$ cat src/rtl/updown_counter_mod.sv
// Up/down counter with programmable modulus, sync clear/load, wrap or saturate mode.
// Latency: dout, wrap and sat update 1 clk after inputs are sampled; at_max/at_min decode the registered count.
// Backpressure: none; a new command is accepted on every rising clk edge.
//
// Ports:
//   clk, rst        rising-edge clock, asynchronous active-high reset
//   clr, load       synchronous clear to RST_VAL / load of load_val (clamped to MAX_VAL)
//   load_val        value for load
//   en, up          count enable and direction (1 = increment)
//   dout            current count, range 0..MAX_VAL
//   at_max, at_min  dout at top / bottom of range
//   wrap, sat       one-cycle pulses: last update wrapped / last enabled count was blocked

module updown_counter_mod #(
    parameter int             WIDTH    = 8,
    parameter logic [WIDTH-1:0] MAX_VAL  = {WIDTH{1'b1}},
    parameter logic [WIDTH-1:0] RST_VAL  = '0,
    parameter bit             SATURATE = 1'b0
) (
    input  logic             clk,
    input  logic             rst,
    input  logic             clr,
    input  logic             load,
    input  logic [WIDTH-1:0] load_val,
    input  logic             en,
    input  logic             up,
    output logic [WIDTH-1:0] dout,
    output logic             at_max,
    output logic             at_min,
    output logic             wrap,
    output logic             sat
);

    logic [WIDTH-1:0] dout_d, dout_q;
    logic             wrap_d, wrap_q;
    logic             sat_d,  sat_q;

    // Range ends are compared explicitly against MAX_VAL and zero so that
    // non-power-of-2 moduli never fall through to natural WIDTH-bit overflow.
    always_comb begin
        dout_d = dout_q;
        wrap_d = 1'b0;
        sat_d  = 1'b0;
        if (clr) begin
            dout_d = RST_VAL;
        end else if (load) begin
            // Out-of-range values clamp to the top of range rather than truncate.
            dout_d = (load_val > MAX_VAL) ? MAX_VAL : load_val;
        end else if (en) begin
            if (up) begin
                if (dout_q == MAX_VAL) begin
                    if (SATURATE) begin
                        sat_d = 1'b1;
                    end else begin
                        dout_d = '0;
                        wrap_d = 1'b1;
                    end
                end else begin
                    dout_d = dout_q + WIDTH'(1);
                end
            end else begin
                if (dout_q == '0) begin
                    if (SATURATE) begin
                        sat_d = 1'b1;
                    end else begin
                        dout_d = MAX_VAL;
                        wrap_d = 1'b1;
                    end
                end else begin
                    dout_d = dout_q - WIDTH'(1);
                end
            end
        end
    end

    always_ff @(posedge clk or posedge rst) begin
        if (rst) begin
            dout_q <= RST_VAL;
            wrap_q <= 1'b0;
            sat_q  <= 1'b0;
        end else begin
            dout_q <= dout_d;
            wrap_q <= wrap_d;
            sat_q  <= sat_d;
        end
    end

    assign dout   = dout_q;
    assign wrap   = wrap_q;
    assign sat    = sat_q;
    // Decoded from the register only, so these never glitch within a cycle.
    assign at_max = (dout_q == MAX_VAL);
    assign at_min = (dout_q == '0);

endmodule

$ cat config.mk
export PLATFORM = asap7
export DESIGN_NAME = updown_counter_mod
export DESIGN_NICKNAME = d
export VERILOG_FILES = /design/src/rtl/updown_counter_mod.sv
export SDC_FILE = /design/constraint.sdc
export NUM_CORES = 1
export LEC_CHECK = 0
export BUFFER_PORTS_ARGS = -buffer_cell BUFx3_ASAP7_75t_R
export CAP_MARGIN = 30
export CORE_ASPECT_RATIO = 1.5
export CORE_MARGIN = 1.2
export CORE_UTILIZATION = 45
export CORNER = BC
export CTS_CLUSTER_DIAMETER = 30
export DETAILED_ROUTE_END_ITERATION = 16
export PLACE_DENSITY = 0.71
export SLEW_MARGIN = 25
export SYNTH_ARGS = -nofsm -noshare
export SYNTH_HDL_FRONTEND = slang
export SYNTH_SLANG_ARGS = --single-unit
$ cat constraint.sdc
# times in ps, capacitances in fF
create_clock -name clk -period 200 [get_ports clk]
set_clock_uncertainty 10 [all_clocks]
set_input_delay 40 -clock clk [delete_from_list [all_inputs] [get_ports clk]]
set_output_delay 40 -clock clk [all_outputs]
set_load 1 [all_outputs]
==> flow_summary.ini, run 1 <==
[run_status]
status = completed

[pwr]
leakagePower_uw = 0.00956
powerDensity_nw_per_um2 = 12100
vdd_drop_max_mv = 3.80

[placed_design]
dpl.hpwl_um = 216
place_congestion = 0.477
dp_cells = 173
io_buffers = 24

[cells_and_area]
nFillCells = 164
drive_gt1_share_pct = 44.6
stdcell_count = 183
fin_util_pct = 65.8
final_common_cell = BUFx3
syn2layout_area_growth_pct = 36.1
nets = 154
num_antenna_cells = 0
final_cell_mix = BUFx3, INVx1, AND3x1, DFFASRHQNx1, TIEHIx1

[clocking]
cts.htree.levels = 1
worstSkewPairLatency_ps = 29
cts_resized = 0
clockBufferDepth = 2
clk_pin_slew_ps = 13
cts_made_buffers = 3
cts_tree = done
clock-root-buffer = BUFx2
clock_sinks = 9

[hold_path]
hold_path_class = in2async

[die]
initial_core_util_pct = 48.3
design.core.area_sq_um = 24.7
die_area_sq_um = 57.5
die_w_um = 6.61
num_rows = 22
dieHeight_um = 8.71
ioPinCount = 26

[grt]
grt_usage_pct = 6.26
grt_max_degree = 18
grt_overflow = 0
grt_first_pass_wirelength_um = 461
grt_pass1_vias = 1062

[synth]
syn_area_sq_um = 11.9
ys_types = 33
synth-seq-area-share_pct = 28.6
synth_cells = 100
synth_ff_type = DFFASRHQNx1
ys_async_sr_fraction_pct = 100
synth_seq_cells = 9
syn_area_per_cell_sq_um = 0.119
yosys_warnings = 1

[setup_path]
crit_fanout = 4
worst_ep_arrival_time_ps = 149
critPathCaptureType = primary output
slowest_delay_ps = 46
crit_path_frequent_cell = BUFx3
cp-start-kind = flop
required_ps = 150
cp_cell_sequence = BUFx3, AND3x1, AND3x4, BUFx3
r2r_slack_ps = 11
cpMaxStageDelayCell = DFFASRHQNx1
path_class = reg2out

[timing]
period_minus_slack_ps = 199
clock.fmax_mhz = 5020
setup_tns_ps = 0
hold_viol = 0
fin_crit_sh_pct = 99.6
rsz0062_at_grt = yes
finalSetupViolCount = 0
fin_hold_ws_ps = 10.9
slew_headroom_pct = 79.3
worst_slew_pin_slew_ps = 66.3
slew_viol_final = 0

[routing]
route.detailed.drc = 0
drt_iter0_drc = 17
firstDrtPassIters = 2
vias = 1090
routedWlPerCell_um = 1.54
ant_nets = 0
drt-total-wl_um = 282
drt-vias-per-instance = 5.96

[run]
cap_violations = 0
synthesized netlist by cell type, types with 3 or more instances:
master,instances,area (sq um)
DFFASRHQNx1,9,3.41
AND3x1,9,0.787
AND2x2,6,0.525
BUFx2,6,0.437
AND4x1,5,0.510
AO21x1,4,0.350
INVx1,13,0.569
OR4x1,4,0.408
NOR2x1,5,0.437
OR3x1,6,0.525
OA21x2,4,0.408
AO32x1,3,0.350
critical path, delay by kind of cell (launching register included):
kind	cells	cell delay, ps
AND/OR/NAND/NOR	2	43
buffers and inverters	2	31
flip-flops	1	46
timing repair:
item / in CTS / in global routing
endpoints found under the hold margin: 0 / 0
setup buffers: 4 / 2
pin swaps: 3 / 0
hold buffers: 0 / 0
endpoints found under the setup margin: 2 / 2
where the power goes:
part           leakage (uW)  internal [uW]  total, uW  switching [uW]
Clock              0.000174           26.4       50.4            23.9
Combinational       0.00842           48.3       88.1            39.8
Sequential         0.000963           52.0       57.9            5.88
Total               0.00956            127        196            69.6
logic make-up (layout without fill, tap and decap cells):
family | after synthesis | after routing | share of synthesized area (%)
buf+inv | 22 | 53 | 10.9
other cells | 2 | 10 | 0.733
xor+xnor | 3 | 3 | 4.03
simple gates | 48 | 48 | 41.6
compound gates | 16 | 16 | 14.2
flops | 9 | 9 | 28.6
per-stage QoR:
| stage | power (uW) | instance area (sq um) | setup WS [ps] |
|---|---|---|---|
| 3_3_place_gp | 141 | 15.4 | 9.38 |
| 3_5_place_dp | 141 | 15.4 | 8.73 |
| 4_1_cts | 195 | 16.1 | 0.213 |
| 2_1_floorplan | 118 | 12.3 | 11.3 |
| 5_1_grt | 204 | 16.3 | -3.62 |
| 6_report | 196 | 16.3 | 0.899 |
state kept, by name, summed over array words and instances, names as in the netlist:
name,flops
dout,8
wrap,1
layout make-up:
class | instances | area, sq um | area share (%)
clock buffers | 4 | 0.292 | 1.79
inverters | 14 | 0.627 | 3.86
multi-input cells | 67 | 7.14 | 43.9
flip-flops and latches | 9 | 3.41 | 21.0
well taps | 44 | 1.28 | 7.89
tie cells | 10 | 0.437 | 2.69
repair buffers | 35 | 3.06 | 18.8
final timing paths:
| check | to | from | cells past startpoint |
|---|---|---|---|
| worst max-delay path | at_min | dout[5] | 4 |
| worst min-delay path | dout[3] | rst | 2 |
| worst max register to register | dout[2] | dout[0] | 7 |
| worst min register to register | dout[2] | dout[2] | 3 |
| max in group asynchronous | dout[1] | rst | 2 |
| min in group clk | dout[2] | load_val[2] | 3 |
metal layers:
metal,share of wire [%],GRT usage [%],vias to the layer above,wire length [um]
M1,-,-,416,-
M2,33,11.9,595,92
M3,52,13.2,64,147
M4,9.9,2.47,15,28
M5,5.0,2.81,0,14
M6,0,0,0,0
M7,0,0,-,0
No activity file was read; power rests on OpenSTA's default activity.
==> inputs of run 2 (changes only) <==
--- a/config.mk
+++ b/config.mk
@@ -5,6 +5,7 @@
 export SDC_FILE = /design/constraint.sdc
 export NUM_CORES = 1
 export LEC_CHECK = 0
+export ABC_AREA = 1
 export BUFFER_PORTS_ARGS = -buffer_cell BUFx3_ASAP7_75t_R
 export CAP_MARGIN = 30
 export CORE_ASPECT_RATIO = 1.5
@@ -13,7 +14,7 @@
 export CORNER = BC
 export CTS_CLUSTER_DIAMETER = 30
 export DETAILED_ROUTE_END_ITERATION = 16
-export PLACE_DENSITY = 0.71
+export PLACE_DENSITY = 0.7
 export SLEW_MARGIN = 25
 export SYNTH_ARGS = -nofsm -noshare
 export SYNTH_HDL_FRONTEND = slang
==> run 2 against run 1 <==
  * Power grew 20%
  * Setup slack gained 0.34 ps
  * Sequential power increased by 5.4%
  * Clock power grew 3%
  * Via count up 7.5%
  * Clock-buffer cell count is the same
  * Cell area grew 17%
  * Sequential share of layout area shrank 3.0 points
  * Combinational power is 40% higher
  * Final cell count increased by 17%
==> flow_summary.ini, run 2 <==
[pwr]
leakagePower_uw = 0.0104
finalPower_uw = 235
powerDensity_nw_per_um2 = 12400
vdd_drop_max_mv = 2.80

[synth]
synth_cells = 121
ys_async_sr_fraction_pct = 100
yosys-top-cells-count = NAND2x1, OAI21x1, INVx1, NOR2x1
yosys_warnings = 1
syn_area_sq_um = 13.9
synth_seq_cells = 9
yosys.area.top_type_share_pct = 24.5
yosysTopAreaCell = DFFASRHQNx1
syn_area_per_cell_sq_um = 0.115
synth_ff_type = DFFASRHQNx1
synthTopCellsByArea = DFFASRHQNx1, OAI21x1, NAND2x1
ys_types = 23
synth-seq-area-share_pct = 24.5

[timing]
rsz0062_at_grt = yes
period_minus_slack_ps = 199
hold_viol = 0
worst_slew_pin_slew_ps = 59.7
finalSetupViolCount = 0
slew_headroom_pct = 81.3
fin_hold_ws_ps = 11.2
setup_ws_ps = 1.24
clock.fmax_mhz = 5030
fin_crit_sh_pct = 99.4
slew_viol_final = 0

[die]
design.core.area_sq_um = 29.0
die_w_um = 6.94
num_rows = 24
initial_core_util_pct = 47.9
ioPinCount = 26
die_area_sq_um = 63.9
dieHeight_um = 9.21

[clocking]
clockBufferDepth = 2
cts.htree.levels = 1
cts_made_buffers = 3
worstSkewPairLatency_ps = 29
cts_tree = done
clock-root-buffer = BUFx2
holdBufCountCts = 0
clock_sinks = 9
clk_pin_slew_ps = 14

[placed_design]
pre_cts_ws_ps = 12.4
placed_area_sq_um = 17.4
dp_cells = 197
io_buffers = 24
dpl.hpwl_um = 243
place_congestion = 0.461

[routing]
drt_iter0_drc = 12
route.detailed.drc = 0
drt-vias-per-instance = 5.45
drt-total-wl_um = 321
routedWlPerCell_um = 1.49
ant_nets = 0
vias = 1172
firstDrtPassIters = 3

[run]
cap_violations = 0

[cells_and_area]
final_common_cell = BUFx3
fin_area_sq_um = 18.9
num_antenna_cells = 0
nets = 182
largest_reg_flops = 8
final_cell_mix = BUFx3, OAI21x1, NAND2x1, INVx1, NOR2x1
drive_gt1_share_pct = 38.9
syn2layout_area_growth_pct = 36.2
stdcell_count = 215

[setup_path]
required_ps = 150
worst_ep_arrival_time_ps = 149
r2r_slack_ps = 5
crit_fanout = 6
worstReg2RegEnd = dout[2]
cp-start-kind = flop
critPathCaptureType = primary output
rr_startpoint = dout[1]
path_class = reg2out
r2r_cells = 8

[run_status]
status = completed

[grt]
grt_max_degree = 10
grt_first_pass_wirelength_um = 513
grt_overflow = 0
grt_pass1_vias = 1144
grt_usage_pct = 6.36

[hold_path]
hold_path_class = in2async
-- run 2: cell count changes after synthesis, moves of 4 or more --
| cell | delta |
|---|---|
| AND4x1 | -5 |
| AO21x1 | +5 |
| INVx2 | +5 |
| NAND2x1 | +16 |
| NOR2x1 | +5 |
| OAI21x1 | +17 |
| OR3x1 | -6 |
| OR4x1 | -4 |
-- run 2: per-layer routing --
metal  track usage, %  vias up  routed length (um)
M1                  -      467                   -
M6                  0        0                   0
M2               11.2      651                 102
M7                  0        -                   0
M3               14.7       36                 188
M4               1.22       18                  12
M5               3.33        0                  17
-- run 2: cells by family after synthesis --
group | share of synthesized area [%]
flip-flops | 24.5
other | 0.629
AO/OA/AOI/OAI | 29.7
buffers and inverters | 11.0
AND/OR/NAND/NOR | 34.2
-- run 2: report_power, final --
part,internal [uW],switching [uW]
clock,26.5,25.2
combinational,56.9,65.8
sequential,53.8,7.27
total,137,98.3
-- run 2: worst max-delay path: stages (launching register included) --
cell and delay, ps:
DFFASRHQNx1 49, INVx2 16, NAND2x1 14, NOR2x1 11, AND2x2 16, BUFx3 12
-- run 2: worst max-delay path by stage --
| stage | startpoint | endpoint | slack [ps] | cells after the start |
|---|---|---|---|---|
| 6_report | dout[2] | at_max | 1 | 5 |
| 5_1_grt | dout[1] | at_max | -6 | 5 |
| 4_1_cts | dout[1] | at_max | -1 | 5 |
| 3_5_place_dp | dout[1] | at_max | 12 | 5 |
| 3_3_place_gp | dout[1] | at_max | 14 | 5 |
| 2_1_floorplan | dout[1] | dout[6] | 25 | 7 |
-- run 2: cell type report --
type / instances / area (sq um)
clock buffers: 4 / 0.292
fillers: 185 / 10.1
flip-flops and latches: 9 / 3.41
inverters: 18 / 0.875
multi-input cells: 85 / 8.88
tie cells: 10 / 0.437
repair buffers: 41 / 3.65
well taps: 48 / 1.40
-- run 2: repair_timing --
item / 4_1_cts / 5_1_grt
gates resized for setup: 0 / 0
setup endpoints to repair: 2 / 2
pin swaps: 4 / 1
setup buffers: 10 / 4
-- run 2: through the flow --
| step | util (%) | setup TNS, ps |
|---|---|---|
| 4_1_cts | 64.0 | -1.06 |
| 3_3_place_gp | 59.8 | 0 |
| 6_report | 65.2 | 0 |
| 3_5_place_dp | 59.8 | 0 |
| 5_1_grt | 65.2 | -8.29 |
| 2_1_floorplan | - | 0 |
